$ cat src/rtl/porta_pad_scan.sv
// Dual SNES-style gamepad scanner with per-pad debounce, driving the active-low ColecoVision controller lines.
// Optional feature: define PORTA_PAD_TURBO_EN for L+R auto-fire on B/A.

module porta_pad_lane #(
  parameter int DEBOUNCE_SCANS = 2
) (
  input  logic        clk,
  input  logic        RESETn,
  input  logic        i_commit,
  input  logic [11:0] i_scan,
  input  logic        i_c4,
  input  logic        i_c7,
  output logic [5:0]  o_lines
);
  localparam logic [2:0] DB = 3'(DEBOUNCE_SCANS);

  logic [11:0] r_cand, r_stable;
  logic [2:0]  r_cnt;
  logic [2:0]  w_cnt_nxt;
  logic        w_b, w_a, w_l, w_r;
  logic [3:0]  w_nib;
  logic [5:0]  w_j, w_k;

  assign w_cnt_nxt = (i_scan != r_cand) ? 3'd1 :
                     (r_cnt == 3'd7)    ? r_cnt : r_cnt + 3'd1;

  always_ff @(posedge clk or negedge RESETn) begin
    if (!RESETn) begin
      r_cand   <= '1;
      r_stable <= '1;
      r_cnt    <= '0;
    end else if (i_commit) begin
      r_cand <= i_scan;
      r_cnt  <= w_cnt_nxt;
      if (w_cnt_nxt >= DB) r_stable <= i_scan;
    end
  end

`ifdef PORTA_PAD_TURBO_EN
  logic [1:0] r_tcnt;
  logic       r_tog;
  logic       w_combo;

  always_ff @(posedge clk or negedge RESETn) begin
    if (!RESETn) begin
      r_tcnt <= '0;
      r_tog  <= 1'b0;
    end else if (i_commit) begin
      r_tcnt <= r_tcnt + 2'd1;
      if (r_tcnt == 2'd3) r_tog <= ~r_tog;
    end
  end

  // Held L+R forces fire to read released on alternate 4-scan runs and hides the L/R keys.
  assign w_combo = ~r_stable[10] & ~r_stable[11];
  assign w_b     = r_stable[0]  | (w_combo & r_tog);
  assign w_a     = r_stable[8]  | (w_combo & r_tog);
  assign w_l     = r_stable[10] | w_combo;
  assign w_r     = r_stable[11] | w_combo;
`else
  assign w_b = r_stable[0];
  assign w_a = r_stable[8];
  assign w_l = r_stable[10];
  assign w_r = r_stable[11];
`endif

  always_comb begin
    w_nib = 4'hF;
    if      (!r_stable[2]) w_nib = 4'h6;
    else if (!r_stable[3]) w_nib = 4'h9;
    else if (!r_stable[1]) w_nib = 4'hD;
    else if (!r_stable[9]) w_nib = 4'h7;
    else if (!w_l)         w_nib = 4'hC;
    else if (!w_r)         w_nib = 4'h2;
  end

  assign w_j = {w_b, 1'b1, r_stable[6], r_stable[5], r_stable[7], r_stable[4]};
  assign w_k = {w_a, 1'b1, w_nib};

  always_comb begin
    case ({i_c7, i_c4})
      2'b01:   o_lines = w_j;
      2'b10:   o_lines = w_k;
      2'b00:   o_lines = w_j & w_k;
      default: o_lines = 6'h3F;
    endcase
  end
endmodule

module porta_pad_scan #(
  parameter int CLK_DIV        = 4,
  parameter int SCAN_DIV       = 59659,
  parameter int DEBOUNCE_SCANS = 2
) (
  input  logic       clk,
  input  logic       RESETn,
  output logic       pad_latch,
  output logic       pad_clk,
  input  logic       pad1_data,
  input  logic       pad2_data,
  input  logic       C1_4,
  input  logic       C1_7,
  input  logic       C2_4,
  input  logic       C2_7,
  output logic [5:0] C1_out,
  output logic [5:0] C2_out,
  output logic       scan_done
);
  localparam int IW = $clog2(SCAN_DIV + 1);
  localparam int PW = $clog2(2 * CLK_DIV + 1);
  localparam logic [IW-1:0] IV_LAST = IW'(SCAN_DIV - 1);
  localparam logic [PW-1:0] PH_LAST = PW'(2 * CLK_DIV - 1);
  localparam logic [PW-1:0] PH_HI   = PW'(CLK_DIV);

  typedef enum logic [1:0] {IDLE, LATCH, SHIFT, COMMIT} state_t;

  state_t             r_state, w_nxt_state;
  logic [IW-1:0]      r_ivl, w_ivl_nxt;
  logic [PW-1:0]      r_ph, w_nxt_ph;
  logic [3:0]         r_bit, w_nxt_bit;
  logic               w_sample;
  logic [1:0][11:0]   r_sh;
  logic [1:0]         w_din, w_c4, w_c7;
  logic [1:0][5:0]    w_lines;
  logic               r_latch, r_pclk, r_done;

  assign w_din     = {pad2_data, pad1_data};
  assign w_c4      = {C2_4, C1_4};
  assign w_c7      = {C2_7, C1_7};
  assign w_ivl_nxt = (r_ivl == IV_LAST) ? '0 : r_ivl + IW'(1);

  always_comb begin
    w_nxt_state = r_state;
    w_nxt_ph    = r_ph;
    w_nxt_bit   = r_bit;
    w_sample    = 1'b0;
    case (r_state)
      IDLE: if (r_ivl == IV_LAST) begin
        w_nxt_state = LATCH;
        w_nxt_ph    = '0;
        w_nxt_bit   = 4'd0;
      end
      LATCH: if (r_ph == PH_LAST) begin
        w_sample    = 1'b1;
        w_nxt_state = SHIFT;
        w_nxt_ph    = '0;
        w_nxt_bit   = 4'd1;
      end else w_nxt_ph = r_ph + PW'(1);
      SHIFT: if (r_ph == PH_LAST) begin
        w_sample = 1'b1;
        w_nxt_ph = '0;
        if (r_bit == 4'd15) w_nxt_state = COMMIT;
        else                w_nxt_bit   = r_bit + 4'd1;
      end else w_nxt_ph = r_ph + PW'(1);
      default: w_nxt_state = IDLE;
    endcase
  end

  // Pad-facing strobes are registered from next-state so they stay glitch-free and aligned with the FSM.
  always_ff @(posedge clk or negedge RESETn) begin
    if (!RESETn) begin
      r_state <= IDLE;
      r_ivl   <= '0;
      r_ph    <= '0;
      r_bit   <= '0;
      r_sh    <= '1;
      r_latch <= 1'b0;
      r_pclk  <= 1'b1;
      r_done  <= 1'b0;
    end else begin
      r_state <= w_nxt_state;
      r_ivl   <= w_ivl_nxt;
      r_ph    <= w_nxt_ph;
      r_bit   <= w_nxt_bit;
      if (w_sample && r_bit < 4'd12)
        for (int p = 0; p < 2; p++) r_sh[p][r_bit] <= w_din[p];
      r_latch <= (w_nxt_state == LATCH);
      r_pclk  <= !((w_nxt_state == SHIFT) && (w_nxt_ph < PH_HI));
      r_done  <= (w_nxt_state == COMMIT);
    end
  end

  generate
    for (genvar g = 0; g < 2; g++) begin : g_lane
      porta_pad_lane #(.DEBOUNCE_SCANS(DEBOUNCE_SCANS)) u_lane (
        .clk      (clk),
        .RESETn   (RESETn),
        .i_commit (r_done),
        .i_scan   (r_sh[g]),
        .i_c4     (w_c4[g]),
        .i_c7     (w_c7[g]),
        .o_lines  (w_lines[g])
      );
    end
  endgenerate

  assign pad_latch = r_latch;
  assign pad_clk   = r_pclk;
  assign scan_done = r_done;
  assign C1_out    = w_lines[0];
  assign C2_out    = w_lines[1];
endmodule
$ cat config.mk
export PLATFORM = asap7
export DESIGN_NAME = porta_pad_scan
export DESIGN_NICKNAME = d
export VERILOG_FILES = /design/src/rtl/porta_pad_scan.sv
export SDC_FILE = /design/constraint.sdc
export NUM_CORES = 1
export LEC_CHECK = 0
export ABC_AREA = 0
export CAP_MARGIN = 0
export CORE_ASPECT_RATIO = 1.4
export CORE_UTILIZATION = 45
export CORNER = BC
export CTS_BUF_LIST = BUFx16f_ASAP7_75t_R
export DETAILED_ROUTE_END_ITERATION = 7
export DONT_BUFFER_PORTS = 1
export PLACE_DENSITY_LB_ADDON = 0.25
export SETUP_SLACK_MARGIN = 40.0
export SLEW_MARGIN = 20
export SYNTH_ARGS = -nofsm -noshare
export SYNTH_HDL_FRONTEND = slang
export SYNTH_SLANG_ARGS = --single-unit
$ cat constraint.sdc
# times in ps, capacitances in fF
create_clock -name clk -period 336 [get_ports clk]
set_input_delay 33.6 -clock clk [delete_from_list [all_inputs] [get_ports clk]]
set_output_delay 33.6 -clock clk [all_outputs]
set_load 2 [all_outputs]
==> flow_results.xml, run 1 <==
<?xml version="1.0" encoding="UTF-8"?>
<metrics>
  <group name="run_status">
    <metric name="status" unit="">finished, final reports clean</metric>
  </group>
  <group name="worst_setup_path">
    <metric name="path_class" unit="">flop to flop</metric>
    <metric name="required" unit="ps">370</metric>
    <metric name="startpoint_type" unit="">flop</metric>
    <metric name="worst_ep_arrival_time" unit="ps">277</metric>
    <metric name="cp-end-kind" unit="">flop</metric>
    <metric name="peak_fanout_along_the_critical_path" unit="">16</metric>
  </group>
  <group name="pwr">
    <metric name="power.density_cell_area" unit="mW/mm²">8242</metric>
    <metric name="power.static_leakage" unit="nW">44.36</metric>
    <metric name="max-vdd-ir-drop" unit="µV">5755</metric>
  </group>
  <group name="hold_path">
    <metric name="hp-class" unit="">input port to asynchronous set/reset pin</metric>
  </group>
  <group name="finish">
    <metric name="layoutNonFillerInstCount" unit="">737</metric>
    <metric name="filler_cell_count" unit="">895</metric>
    <metric name="num_antenna_cells" unit="">0</metric>
    <metric name="most_common_cell_after_layout_fill_and_taps_aside" unit="">TIEHIx1_ASAP7_75t_R</metric>
    <metric name="most-common-layout-cells" unit="">109 x TIEHIx1_ASAP7_75t_R, 107 x DFFASRHQNx1_ASAP7_75t_R, 47 x AOI21x1_ASAP7_75t_R, 43 x AO21x1_ASAP7_75t_R, 41 x INVx1_ASAP7_75t_R</metric>
    <metric name="flow.area_growth_from_synthesis" unit="%">13.72</metric>
    <metric name="fraction_of_layout_instances_using_a_drive_strength_above_1" unit="%">23.99</metric>
    <metric name="final_net_count" unit="">624</metric>
  </group>
  <group name="global_routing">
    <metric name="grt.total_usage" unit="%">7.434</metric>
    <metric name="wire_length_of_the_first_global_routing_pass" unit="µm">2289</metric>
    <metric name="grt_max_degree" unit="">57</metric>
    <metric name="grt_pass1_vias" unit="">4589</metric>
    <metric name="overflow" unit="">0</metric>
  </group>
  <group name="timing">
    <metric name="hold_viol" unit="">0</metric>
    <metric name="setup_total_negative_slack" unit="ps">0</metric>
    <metric name="max_slew.worst_pin.slew" unit="ps">220.7</metric>
    <metric name="max_freq" unit="MHz">4112</metric>
    <metric name="final.setup_skew" unit="ps">4.031</metric>
    <metric name="fin_crit_sh" unit="%">72.37</metric>
    <metric name="unrepaired_setup_endpoints_after_global_routing" unit="">false</metric>
    <metric name="hold-worst-slack" unit="ps">19.28</metric>
    <metric name="pins_over_their_slew_limit" unit="">0</metric>
    <metric name="slew_headroom" unit="%">31.03</metric>
    <metric name="setup_viol_count_final" unit="">0</metric>
    <metric name="finalCriticalPeriod" unit="ps">243.2</metric>
  </group>
  <group name="clocking">
    <metric name="cts_tree" unit="">done</metric>
    <metric name="clk-insertion-delay-late" unit="ps">39</metric>
    <metric name="cts-htree-levels" unit="">3</metric>
    <metric name="clk_root_buf" unit="">BUFx16f_ASAP7_75t_R</metric>
    <metric name="post_cts_resize_count" unit="">0</metric>
    <metric name="number_of_sinks_handled_by_clock_tree_synthesis" unit="">107</metric>
    <metric name="path_clk_slew" unit="ps">11</metric>
    <metric name="cts-buffers-inserted" unit="">9</metric>
    <metric name="cts-root-to-sink-buffers" unit="">2</metric>
  </group>
  <group name="detailed_routing">
    <metric name="drt_pre_antenna_iters" unit="">4</metric>
    <metric name="vias" unit="">4847</metric>
    <metric name="postRouteWirelength" unit="µm">1381</metric>
    <metric name="initialDrtViolationCount" unit="">94</metric>
    <metric name="detail_route.wl_per_cell" unit="µm">1.874</metric>
    <metric name="detail-route-antenna-nets" unit="">0</metric>
    <metric name="routed_via_density" unit="">6.577</metric>
    <metric name="remaining_drc_errors" unit="">0</metric>
  </group>
  <group name="yosys">
    <metric name="syn_area" unit="µm²">80.10</metric>
    <metric name="netlist-cell-type-count" unit="">35</metric>
    <metric name="async_reset_ff_share" unit="%">100.0</metric>
    <metric name="ys_warn_count" unit="">1</metric>
    <metric name="sequential_element_share_of_the_synthesized_area" unit="%">50.64</metric>
    <metric name="synth.ff_latch_count" unit="">107</metric>
    <metric name="postSynthAreaPerCell" unit="µm²">0.1568</metric>
    <metric name="synth_ff_type" unit="">DFFASRHQNx1_ASAP7_75t_R</metric>
    <metric name="netlist_instances" unit="">511</metric>
  </group>
  <group name="floorplan">
    <metric name="die-height" unit="µm">17.79</metric>
    <metric name="placementRows" unit="">58</metric>
    <metric name="initial_utilization" unit="%">45.54</metric>
    <metric name="core-area" unit="µm²">175.9</metric>
    <metric name="dieArea" unit="µm²">236.1</metric>
    <metric name="die_width" unit="µm">13.28</metric>
    <metric name="boundaryPins" unit="">23</metric>
  </group>
  <group name="place">
    <metric name="port_buffers" unit="">0</metric>
    <metric name="placedCellCount" unit="">716</metric>
    <metric name="gp_congestion" unit="">0.5369</metric>
    <metric name="dp_hpwl" unit="µm">986.3</metric>
  </group>
  <group name="job">
    <metric name="max_cap_violations" unit="">0</metric>
  </group>
</metrics>
-- sequential cells by signal (all words and copies together) (netlist names) --
name / count
g_lane.u_lane.r_cnt: 6
pad_clk: 1
scan_done: 1
pad_latch: 1
r_sh: 24
g_lane.u_lane.r_cand: 24
g_lane.u_lane.r_stable: 24
r_ivl: 16
r_state: 2
r_bit: 4
r_ph: 4
-- logic make-up after synthesis --
family / synth area share [%]
buffers and inverters: 4.296
AO/OA/AOI/OAI: 18.67
AND/OR/NAND/NOR: 19.11
flip-flops: 50.64
XOR/XNOR: 7.226
other: 0.05461
-- cells in the mapped netlist (2+ instances only) --
cell / n / share of area [%]
AND2x4_ASAP7_75t_R: 2 / 0.36
AND4x1_ASAP7_75t_R: 9 / 1.1
AOI22x1_ASAP7_75t_R: 5 / 0.91
AO21x1_ASAP7_75t_R: 43 / 4.7
AND3x1_ASAP7_75t_R: 33 / 3.6
XOR2x2_ASAP7_75t_R: 8 / 1.6
NAND2x1_ASAP7_75t_R: 20 / 2.2
OR3x4_ASAP7_75t_R: 2 / 0.33
DFFASRHQNx1_ASAP7_75t_R: 107 / 51
BUFx3_ASAP7_75t_R: 3 / 0.33
OR2x2_ASAP7_75t_R: 5 / 0.55
XNOR2x2_ASAP7_75t_R: 27 / 5.4
AOI21x1_ASAP7_75t_R: 47 / 6.8
OAI21x1_ASAP7_75t_R: 4 / 0.58
OR4x1_ASAP7_75t_R: 4 / 0.51
OR5x1_ASAP7_75t_R: 2 / 0.29
AND2x2_ASAP7_75t_R: 40 / 4.4
OA21x2_ASAP7_75t_R: 30 / 3.8
OR4x2_ASAP7_75t_R: 2 / 0.29
OR3x1_ASAP7_75t_R: 7 / 0.76
NOR2x1_ASAP7_75t_R: 28 / 3.1
INVx1_ASAP7_75t_R: 41 / 2.2
OA211x2_ASAP7_75t_R: 6 / 0.87
AND5x1_ASAP7_75t_R: 4 / 0.58
NAND3x1_ASAP7_75t_R: 3 / 0.60
BUFx2_ASAP7_75t_R: 19 / 1.7
AO32x1_ASAP7_75t_R: 2 / 0.29
-- stage by stage --
step / total power, mW / setup WS [ps] / util, % / instance area (µm²)
floorplan: 0.2870 / 119.9 / - / 84.83
global placement: 0.2855 / 98.37 / 49.36 / 86.82
detailed placement: 0.2855 / 97.30 / 49.36 / 86.82
CTS: 0.7552 / 94.71 / 51.79 / 91.10
global route: 0.7712 / 86.42 / 51.79 / 91.10
finish: 0.7508 / 92.83 / 51.79 / 91.10
-- layer usage --
metal,track usage (%),wire (µm)
M7,0,0
M6,0,0
M5,2.095,31
M4,1.640,81
M3,16.29,769
M2,16.22,499
-- what timing repair did --
action	CTS	global route
hold endpoints to repair	80	0
setup buffers	0	0
hold buffers	5	0
-- worst max-delay path, cell delays in order, from the launching register on --
cell and delay, ps:
DFFASRHQNx1_ASAP7_75t_R 54, XNOR2x2_ASAP7_75t_R 25, AND4x1_ASAP7_75t_R 23, AND3x1_ASAP7_75t_R 51, NAND2x1_ASAP7_75t_R 52, OA21x2_ASAP7_75t_R 31
-- area by class of cell --
| type | count | area, µm² | area share, % |
|---|---|---|---|
| Inverter | 41 | 1.793 | 1.969 |
| Multi-Input combinational cell | 340 | 36.06 | 39.58 |
| Timing Repair Buffer | 8 | 0.6269 | 0.6882 |
| Tap cell | 116 | 3.383 | 3.713 |
| Tie cell | 109 | 4.768 | 5.234 |
| Clock buffer | 9 | 2.887 | 3.169 |
| Sequential cell | 107 | 40.56 | 44.53 |
| Clock inverter | 7 | 1.021 | 1.120 |
-- path summary, 6_finish.rpt --
check | slack [ps] | from | cells past startpoint | end
hold / removal | 19 | RESETn | 1 | g_lane[1].u_lane.r_stable[2]$_DFFE_PN1P_
max in group asynchronous | 211 | RESETn | 1 | g_lane[1].u_lane.r_cand[3]$_DFFE_PN1P_
setup / recovery | 93 | r_sh[0]$_DFFE_PN1P_ | 5 | g_lane[0].u_lane.r_stable[5]$_DFFE_PN1P_
min in group clk | 22 | pad1_data | 2 | r_sh[11]$_DFFE_PN1P_
hold reg to reg | 40 | g_lane[1].u_lane.r_stable[4]$_DFFE_PN1P_ | 1 | g_lane[1].u_lane.r_stable[4]$_DFFE_PN1P_
setup reg to reg | 93 | r_sh[0]$_DFFE_PN1P_ | 5 | g_lane[0].u_lane.r_stable[5]$_DFFE_PN1P_
-- power breakdown --
part	switching, mW	leakage, nW	total (mW)	internal (mW)
Clock	0.200	3.38	0.456	0.256
Sequential	0	10.8	0.265	0.265
Combinational	0.0263	30.2	0.0297	0.00332
Power figures use the tool's default switching activity.
==> run 2: changes to the inputs <==
--- a/config.mk
+++ b/config.mk
@@ -5,7 +5,7 @@
 export SDC_FILE = /design/constraint.sdc
 export NUM_CORES = 1
 export LEC_CHECK = 0
-export ABC_AREA = 0
+export ABC_AREA = 1
 export CAP_MARGIN = 0
 export CORE_ASPECT_RATIO = 1.4
 export CORE_UTILIZATION = 45
==> constraint.sdc (replaced) <==
# times in ps, capacitances in fF
create_clock -name clk -period 210 [get_ports clk]
set_input_delay 21 -clock clk [delete_from_list [all_inputs] [get_ports clk]]
set_output_delay 21 -clock clk [all_outputs]
set_load 2 [all_outputs]
==> run 2 against run 1 <==
Compared with the run above: wire length up 17%; non-clock buffer count increased by 93; synthesized cell count rose by 18%; die area increased by 8.9%; clock-buffer cell count did not move; via count grew 19%; total power grew 63%; flip-flop and latch count unchanged; maximum frequency up 30%; utilization up 5.0 points.
==> flow_results.xml, run 2 <==
<?xml version="1.0" encoding="UTF-8"?>
<metrics>
  <group name="place">
    <metric name="post_detailed_placement_cell_area" unit="µm²">98.25</metric>
    <metric name="dp_hpwl" unit="µm">1145</metric>
    <metric name="gp_congestion" unit="">0.5574</metric>
    <metric name="port_buffers" unit="">0</metric>
  </group>
  <group name="global_routing">
    <metric name="use_m4" unit="%">1.627</metric>
    <metric name="grt_max_degree" unit="">108</metric>
    <metric name="grt_pass1_vias" unit="">5694</metric>
    <metric name="overflow" unit="">0</metric>
    <metric name="grt_busiest_layer" unit="">M3</metric>
    <metric name="grt.m3_usage" unit="%">19.26</metric>
    <metric name="grt.m2_usage" unit="%">15.91</metric>
    <metric name="grt.total_usage" unit="%">8.104</metric>
    <metric name="wire_length_of_the_first_global_routing_pass" unit="µm">2717</metric>
  </group>
  <group name="timing">
    <metric name="unrepaired_setup_endpoints_after_global_routing" unit="">true</metric>
    <metric name="max_slew.worst_pin.slew" unit="ps">230.2</metric>
    <metric name="hold_viol" unit="">0</metric>
    <metric name="fin_crit_sh" unit="%">88.91</metric>
    <metric name="pins_over_their_slew_limit" unit="">0</metric>
    <metric name="slew_headroom" unit="%">28.06</metric>
    <metric name="setup_viol_count_final" unit="">0</metric>
    <metric name="max_freq" unit="MHz">5356</metric>
    <metric name="setup_total_negative_slack" unit="ps">0</metric>
    <metric name="finalCriticalPeriod" unit="ps">186.7</metric>
    <metric name="final.setup_skew" unit="ps">4.415</metric>
    <metric name="hold-worst-slack" unit="ps">2.840</metric>
  </group>
  <group name="detailed_routing">
    <metric name="remaining_drc_errors" unit="">0</metric>
    <metric name="wl_m2" unit="µm">551</metric>
    <metric name="routed_via_density" unit="">6.206</metric>
    <metric name="routed_m4_length" unit="µm">73</metric>
    <metric name="detail_route.wl_per_cell" unit="µm">1.741</metric>
    <metric name="drt_pre_antenna_iters" unit="">3</metric>
    <metric name="vias" unit="">5765</metric>
    <metric name="postRouteWirelength" unit="µm">1617</metric>
    <metric name="initialDrtViolationCount" unit="">117</metric>
    <metric name="route.m3.wl" unit="µm">956</metric>
    <metric name="detail-route-antenna-nets" unit="">0</metric>
  </group>
  <group name="pwr">
    <metric name="seq_power_share" unit="%">37.5</metric>
    <metric name="clockPowerShare" unit="%">58.7</metric>
    <metric name="power.static_leakage" unit="nW">64.47</metric>
    <metric name="sw_frac_of_total" unit="%">28.95</metric>
    <metric name="power" unit="mW">1.225</metric>
    <metric name="power.switching" unit="µW">354.8</metric>
    <metric name="p_int" unit="µW">870.6</metric>
    <metric name="max-vdd-ir-drop" unit="µV">5475</metric>
    <metric name="power.density_cell_area" unit="mW/mm²">11140</metric>
    <metric name="power.combinational.fraction" unit="%">3.8</metric>
  </group>
  <group name="worst_setup_path">
    <metric name="path_class" unit="">flop to flop</metric>
    <metric name="stage_delay_of_the_slowest_cell_on_the_critical_path" unit="ps">57</metric>
    <metric name="peak_fanout_along_the_critical_path" unit="">7</metric>
    <metric name="reg2reg_depth" unit="">7</metric>
    <metric name="cp-end-kind" unit="">flop</metric>
    <metric name="required" unit="ps">233</metric>
    <metric name="slowest_stage" unit="">DFFASRHQNx1_ASAP7_75t_R</metric>
    <metric name="startpoint_type" unit="">flop</metric>
    <metric name="worst_ep_arrival_time" unit="ps">210</metric>
    <metric name="timing.critical_path.cells" unit="">NAND2x1 &gt; NOR2x1 &gt; NAND2x2 &gt; OAI21x1 &gt; NOR2x2 &gt; NAND2x1 &gt; OAI21x1</metric>
  </group>
  <group name="finish">
    <metric name="flow.area_growth_from_synthesis" unit="%">24.64</metric>
    <metric name="largest_registers" unit="">g_lane.u_lane.r_cand (24), g_lane.u_lane.r_stable (24), r_sh (24)</metric>
    <metric name="num_antenna_cells" unit="">0</metric>
    <metric name="most_common_cell_after_layout_fill_and_taps_aside" unit="">TIEHIx1_ASAP7_75t_R</metric>
    <metric name="most-common-layout-cells" unit="">109 x TIEHIx1_ASAP7_75t_R, 107 x DFFASRHQNx1_ASAP7_75t_R, 85 x BUFx3_ASAP7_75t_R, 75 x NOR2x1_ASAP7_75t_R, 64 x INVx1_ASAP7_75t_R</metric>
    <metric name="fraction_of_layout_instances_using_a_drive_strength_above_1" unit="%">32.34</metric>
    <metric name="stdcell_area" unit="µm²">110.1</metric>
    <metric name="multi_input_area" unit="µm²">44.41</metric>
    <metric name="utilization" unit="%">56.76</metric>
    <metric name="filler_cell_count" unit="">992</metric>
    <metric name="area.sequential" unit="µm²">40.56</metric>
    <metric name="final_net_count" unit="">810</metric>
  </group>
  <group name="floorplan">
    <metric name="core-area" unit="µm²">193.9</metric>
    <metric name="die_width" unit="µm">13.84</metric>
    <metric name="placementRows" unit="">61</metric>
    <metric name="dieArea" unit="µm²">257.0</metric>
    <metric name="die-height" unit="µm">18.57</metric>
    <metric name="initial_utilization" unit="%">45.54</metric>
    <metric name="boundaryPins" unit="">23</metric>
  </group>
  <group name="clocking">
    <metric name="cts-root-to-sink-buffers" unit="">2</metric>
    <metric name="cts_tree" unit="">done</metric>
    <metric name="cts-htree-levels" unit="">3</metric>
    <metric name="cts-buffers-inserted" unit="">9</metric>
    <metric name="clk_root_buf" unit="">BUFx16f_ASAP7_75t_R</metric>
    <metric name="number_of_sinks_handled_by_clock_tree_synthesis" unit="">107</metric>
    <metric name="path_clk_slew" unit="ps">14</metric>
    <metric name="clk-insertion-delay-late" unit="ps">40</metric>
  </group>
  <group name="yosys">
    <metric name="synth_ff_type" unit="">DFFASRHQNx1_ASAP7_75t_R</metric>
    <metric name="syn_area" unit="µm²">88.30</metric>
    <metric name="netlist_instances" unit="">601</metric>
    <metric name="sequential_element_share_of_the_synthesized_area" unit="%">45.94</metric>
    <metric name="ys_warn_count" unit="">1</metric>
    <metric name="post_synth_most_frequent_cells" unit="">107 x DFFASRHQNx1_ASAP7_75t_R, 84 x NOR2x1_ASAP7_75t_R, 71 x INVx1_ASAP7_75t_R, 47 x AO21x1_ASAP7_75t_R, 39 x NAND2x1_ASAP7_75t_R</metric>
    <metric name="postSynthAreaPerCell" unit="µm²">0.1469</metric>
    <metric name="synth.ff_latch_count" unit="">107</metric>
    <metric name="async_reset_ff_share" unit="%">100.0</metric>
    <metric name="synthDominantCellAreaShare" unit="%">45.94</metric>
    <metric name="post-synth-top-count-cell" unit="">DFFASRHQNx1_ASAP7_75t_R</metric>
    <metric name="netlist-cell-type-count" unit="">37</metric>
    <metric name="synth_area_leader_cell" unit="">DFFASRHQNx1_ASAP7_75t_R</metric>
    <metric name="synth.area.top_cells" unit="">DFFASRHQNx1_ASAP7_75t_R 46%, NOR2x1_ASAP7_75t_R 8.3%, XOR2x2_ASAP7_75t_R 5.1%</metric>
  </group>
  <group name="hold_path">
    <metric name="hp-class" unit="">input port to asynchronous set/reset pin</metric>
  </group>
  <group name="job">
    <metric name="max_cap_violations" unit="">0</metric>
  </group>
  <group name="run_status">
    <metric name="status" unit="">finished, final reports clean</metric>
  </group>
</metrics>
[run 2: changes by cell type after synthesis, sizes merged, moves of 7 or more]
cell,before,now
XNOR2,28,4
AND2,42,20
NAND2,20,47
NOR2,28,92
INV,41,78
XOR2,8,28
AND3,33,26
OR3,10,0
NAND3,3,11
OAI21,4,34
AOI21,47,21
[run 2: per-stage QoR]
step | setup WS, ps | instances
floorplan | 28.17 | 709
global placement | 15.23 | 847
detailed placement | 12.65 | 847
CTS | 25.17 | 921
global route | 17.88 | 929
finish | 23.29 | 929
[run 2: layout make-up]
| type | instances | share of cell area, % |
|---|---|---|
| Tie cell | 109 | 4.332 |
| Clock buffer | 9 | 2.623 |
| Sequential cell | 107 | 36.86 |
| Clock inverter | 7 | 0.4902 |
| Multi-Input combinational cell | 396 | 40.36 |
| Tap cell | 122 | 3.233 |
| Timing Repair Buffer | 101 | 8.744 |
| Inverter | 78 | 3.365 |
[run 2: cells by family (layout without fill, tap and decap cells)]
kind of cell	count (synthesis)	in the layout	synth area share, %
AO/OA/AOI/OAI	145	145	17.70
XOR/XNOR	32	32	5.812
buffers and inverters	98	195	6.060
flip-flops	107	107	45.94
other	1	109	0.04954
AND/OR/NAND/NOR	218	219	24.44
[run 2: layer usage]
metal  vias to the layer above  share of wire (%)
M7                           -                  0
M6                           0                  0
M5                           0                2.2
M4                          29                4.5
M3                         162                 59
M2                        3337                 34
M1                        2237                  -
[run 2: worst max-delay path: cells and delay by family (launching register included)]
family	cells	cell delay, ps
AND/OR/NAND/NOR	5	89
AO/OA/AOI/OAI	2	21
flip-flops	1	57
[run 2: worst paths after layout]
path | start | to | slack, ps
hold reg to reg | g_lane[0].u_lane.r_cnt[1]$_DFFE_PN0P_ | g_lane[0].u_lane.r_cnt[1]$_DFFE_PN0P_ | 43
setup reg to reg | r_state[0]$_DFF_PN0_ | r_bit[1]$_DFFE_PN0P_ | 23
max in group asynchronous | RESETn | r_sh[9]$_DFFE_PN1P_ | 96
min in group clk | pad1_data | r_sh[7]$_DFFE_PN1P_ | 8
hold / removal | RESETn | g_lane[0].u_lane.r_cnt[2]$_DFFE_PN0P_ | 3
setup / recovery | r_state[0]$_DFF_PN0_ | r_bit[1]$_DFFE_PN0P_ | 23
[run 2: what timing repair did]
item / in CTS / in global routing
endpoints found under the setup margin: 76 / 80
setup buffers: 53 / 8
pin swaps: 57 / 35
hold endpoints to repair: 115 / 0
gates cloned: 2 / 0
hold buffers: 3 / 0
[run 2: power groups by stage]
stage,combinational (mW),sequential (mW),clock (mW)
3_5_place_dp,0.0248,0.471,0
6_report,0.0465,0.460,0.719
2_1_floorplan,0.0247,0.471,0
4_1_cts,0.0461,0.461,0.726
3_3_place_gp,0.0247,0.471,0
5_1_grt,0.0508,0.459,0.749
==> run 3: changes to the inputs <==
--- a/config.mk
+++ b/config.mk
@@ -5,8 +5,7 @@
 export SDC_FILE = /design/constraint.sdc
 export NUM_CORES = 1
 export LEC_CHECK = 0
-export ABC_AREA = 1
-export CAP_MARGIN = 0
+export CAP_MARGIN = 5
 export CORE_ASPECT_RATIO = 1.4
 export CORE_UTILIZATION = 45
 export CORNER = BC
==> constraint.sdc (replaced) <==
# times in ps, capacitances in fF
create_clock -name clk -period 220 [get_ports clk]
set_input_delay 22 -clock clk [delete_from_list [all_inputs] [get_ports clk]]
set_output_delay 22 -clock clk [all_outputs]
set_load 2 [all_outputs]
==> run 3 against run 2 <==
Compared with the run above: cell count fell by 13%; die area decreased by 8.1%; combinational power shrank 2%; critical path type unchanged; global-route usage down 0.37 points; clock skew is 0.36 ps lower; clock power down 5.1%; highest routed layer unchanged; register-to-register slack gained 6 ps; via count decreased by 8.9%; total power is 7.7% lower.
==> flow_results.xml, run 3 (synthesis gave the netlist of run 1 again) <==
<?xml version="1.0" encoding="UTF-8"?>
<metrics>
  <group name="place">
    <metric name="placedCellCount" unit="">740</metric>
    <metric name="dp_hpwl" unit="µm">1020</metric>
    <metric name="gp_congestion" unit="">0.5302</metric>
    <metric name="port_buffers" unit="">0</metric>
  </group>
  <group name="floorplan">
    <metric name="initial_utilization" unit="%">45.54</metric>
    <metric name="die_width" unit="µm">13.28</metric>
    <metric name="placementRows" unit="">58</metric>
    <metric name="core-area" unit="µm²">175.9</metric>
    <metric name="die-height" unit="µm">17.79</metric>
    <metric name="boundaryPins" unit="">23</metric>
    <metric name="dieArea" unit="µm²">236.1</metric>
  </group>
  <group name="finish">
    <metric name="final_net_count" unit="">692</metric>
    <metric name="multi_input_area" unit="µm²">38.24</metric>
    <metric name="most-common-layout-cells" unit="">109 x TIEHIx1_ASAP7_75t_R, 107 x DFFASRHQNx1_ASAP7_75t_R, 62 x BUFx3_ASAP7_75t_R, 47 x AOI21x1_ASAP7_75t_R, 43 x AO21x1_ASAP7_75t_R</metric>
    <metric name="area.sequential" unit="µm²">40.56</metric>
    <metric name="filler_cell_count" unit="">890</metric>
    <metric name="flow.area_growth_from_synthesis" unit="%">23.59</metric>
    <metric name="most_common_cell_after_layout_fill_and_taps_aside" unit="">TIEHIx1_ASAP7_75t_R</metric>
    <metric name="largest_registers" unit="">g_lane.u_lane.r_cand (24), g_lane.u_lane.r_stable (24), r_sh (24)</metric>
    <metric name="layoutNonFillerInstCount" unit="">805</metric>
    <metric name="num_antenna_cells" unit="">0</metric>
    <metric name="fraction_of_layout_instances_using_a_drive_strength_above_1" unit="%">33.96</metric>
  </group>
  <group name="detailed_routing">
    <metric name="routed_via_density" unit="">6.527</metric>
    <metric name="drt_pre_antenna_iters" unit="">3</metric>
    <metric name="postRouteWirelength" unit="µm">1460</metric>
    <metric name="detail_route.wl_per_cell" unit="µm">1.814</metric>
    <metric name="detail-route-antenna-nets" unit="">0</metric>
    <metric name="vias" unit="">5254</metric>
    <metric name="initialDrtViolationCount" unit="">106</metric>
    <metric name="remaining_drc_errors" unit="">0</metric>
  </group>
  <group name="clocking">
    <metric name="cts-htree-levels" unit="">3</metric>
    <metric name="clk_root_buf" unit="">BUFx16f_ASAP7_75t_R</metric>
    <metric name="cts_tree" unit="">done</metric>
    <metric name="cts-root-to-sink-buffers" unit="">2</metric>
    <metric name="cts-buffers-inserted" unit="">9</metric>
    <metric name="clk-insertion-delay-late" unit="ps">40</metric>
    <metric name="number_of_sinks_handled_by_clock_tree_synthesis" unit="">107</metric>
    <metric name="path_clk_slew" unit="ps">12</metric>
  </group>
  <group name="worst_setup_path">
    <metric name="path_delay_family" unit="">simple AND/OR/NAND/NOR gates</metric>
    <metric name="stage_delay_of_the_slowest_cell_on_the_critical_path" unit="ps">43</metric>
    <metric name="peak_fanout_along_the_critical_path" unit="">3</metric>
    <metric name="worst_ep_arrival_time" unit="ps">218</metric>
    <metric name="crit_buf_inv" unit="">0</metric>
    <metric name="slowest_stage" unit="">DFFASRHQNx1_ASAP7_75t_R</metric>
    <metric name="path_class" unit="">flop to flop</metric>
    <metric name="cp_common_cell" unit="">OR4x2_ASAP7_75t_R</metric>
    <metric name="required" unit="ps">247</metric>
    <metric name="cp-end-kind" unit="">flop</metric>
    <metric name="timing.critical_path.cells" unit="">OR4x2 &gt; OR3x2 &gt; OR4x2 &gt; XOR2x2 &gt; AND2x4</metric>
    <metric name="startpoint_type" unit="">flop</metric>
  </group>
  <group name="timing">
    <metric name="setup_viol_count_final" unit="">0</metric>
    <metric name="unrepaired_setup_endpoints_after_global_routing" unit="">true</metric>
    <metric name="slew_headroom" unit="%">27.86</metric>
    <metric name="max_freq" unit="MHz">5237</metric>
    <metric name="finalCriticalPeriod" unit="ps">190.9</metric>
    <metric name="setup_total_negative_slack" unit="ps">0</metric>
    <metric name="pins_over_their_slew_limit" unit="">0</metric>
    <metric name="final.setup_skew" unit="ps">4.058</metric>
    <metric name="hold_viol" unit="">0</metric>
    <metric name="fin_crit_sh" unit="%">86.79</metric>
    <metric name="max_slew.worst_pin.slew" unit="ps">230.9</metric>
  </group>
  <group name="pwr">
    <metric name="power.density_cell_area" unit="mW/mm²">11430</metric>
    <metric name="power.static_leakage" unit="nW">56.77</metric>
    <metric name="p_int" unit="µW">797.5</metric>
    <metric name="seq_power_share" unit="%">35.7</metric>
    <metric name="power.switching" unit="µW">334.0</metric>
    <metric name="max-vdd-ir-drop" unit="µV">9970</metric>
    <metric name="power.combinational.fraction" unit="%">4.0</metric>
    <metric name="sw_frac_of_total" unit="%">29.52</metric>
    <metric name="clockPowerShare" unit="%">60.2</metric>
  </group>
  <group name="global_routing">
    <metric name="wire_length_of_the_first_global_routing_pass" unit="µm">2381</metric>
    <metric name="grt_max_degree" unit="">108</metric>
    <metric name="grt_pass1_vias" unit="">4950</metric>
    <metric name="grt.total_usage" unit="%">7.732</metric>
    <metric name="overflow" unit="">0</metric>
  </group>
  <group name="hold_path">
    <metric name="hp-class" unit="">input port to asynchronous set/reset pin</metric>
  </group>
  <group name="job">
    <metric name="max_cap_violations" unit="">0</metric>
  </group>
  <group name="run_status">
    <metric name="status" unit="">finished, final reports clean</metric>
  </group>
</metrics>
[run 3: changes by cell type in the layout (fill, tap and decap cells not counted), sizes merged, moves of 20 or more]
cell,change
AND2,+22
XOR2,-20
NAND2,-25
NOR2,-64
AOI21,+26
OAI21,-30
BUF,-29
XNOR2,+24
INV,-38
[run 3: final timing paths]
kind	from	endpoint	slack (ps)	cells after the start
max	r_ivl[1]$_DFF_PN0_	r_ivl[14]$_DFF_PN0_	29	5
min	RESETn	r_ivl[7]$_DFF_PN0_	6	2
max reg2reg	r_ivl[1]$_DFF_PN0_	r_ivl[14]$_DFF_PN0_	29	5
min reg2reg	g_lane[1].u_lane.r_stable[7]$_DFFE_PN1P_	g_lane[1].u_lane.r_stable[7]$_DFFE_PN1P_	40	1
max in group asynchronous	RESETn	g_lane[0].u_lane.r_stable[7]$_DFFE_PN1P_	100	2
min in group clk	pad1_data	r_sh[11]$_DFFE_PN1P_	11	2
[run 3: layout make-up]
cell class	count	area share (%)
clock inverter	7	0.7511
timing repair buffer	72	6.657
sequential	107	40.97
clock buffer	9	2.916
tie	109	4.816
inverter	41	1.841
tap	116	3.417
multi-input combinational	344	38.63
[run 3: timing repair]
action,in CTS,in global routing
hold buffers,3,1
endpoints found under the setup margin,59,47
hold endpoints to repair,131,12
setup buffers,27,14
pin swaps,15,19
cloned,1,3
[run 3: per-layer routing]
metal,vias up,GRT usage (%),routed length (µm)
M6,0,0,0
M5,0,2.027,32
M2,3041,15.97,491
M4,33,1.741,84
M7,-,0,0
M3,213,17.75,851
M1,1967,-,-
[run 3: metrics by stage]
stage | hold WS, ps | utilization (%) | power [mW] | instance area, µm² | setup WS, ps
5_1_grt | 8.752 | 56.28 | 1.166 | 99.00 | 26.53
3_5_place_dp | 13.96 | 50.70 | 0.4361 | 89.19 | 11.26
6_report | 6.017 | 56.28 | 1.132 | 99.00 | 29.06
2_1_floorplan | -3.792 | - | 0.4384 | 85.28 | 4.670
3_3_place_gp | 14.59 | 50.70 | 0.4361 | 89.19 | 14.27
4_1_cts | 3.602 | 55.04 | 1.139 | 96.81 | 27.56
[run 3: power groups by stage]
stage	Combinational, mW	Sequential, mW	Clock [mW]
finish	0.0457	0.404	0.682
global route	0.0497	0.404	0.713
global placement	0.0227	0.413	0
CTS	0.0450	0.405	0.689
detailed placement	0.0228	0.413	0
floorplan	0.0250	0.413	0
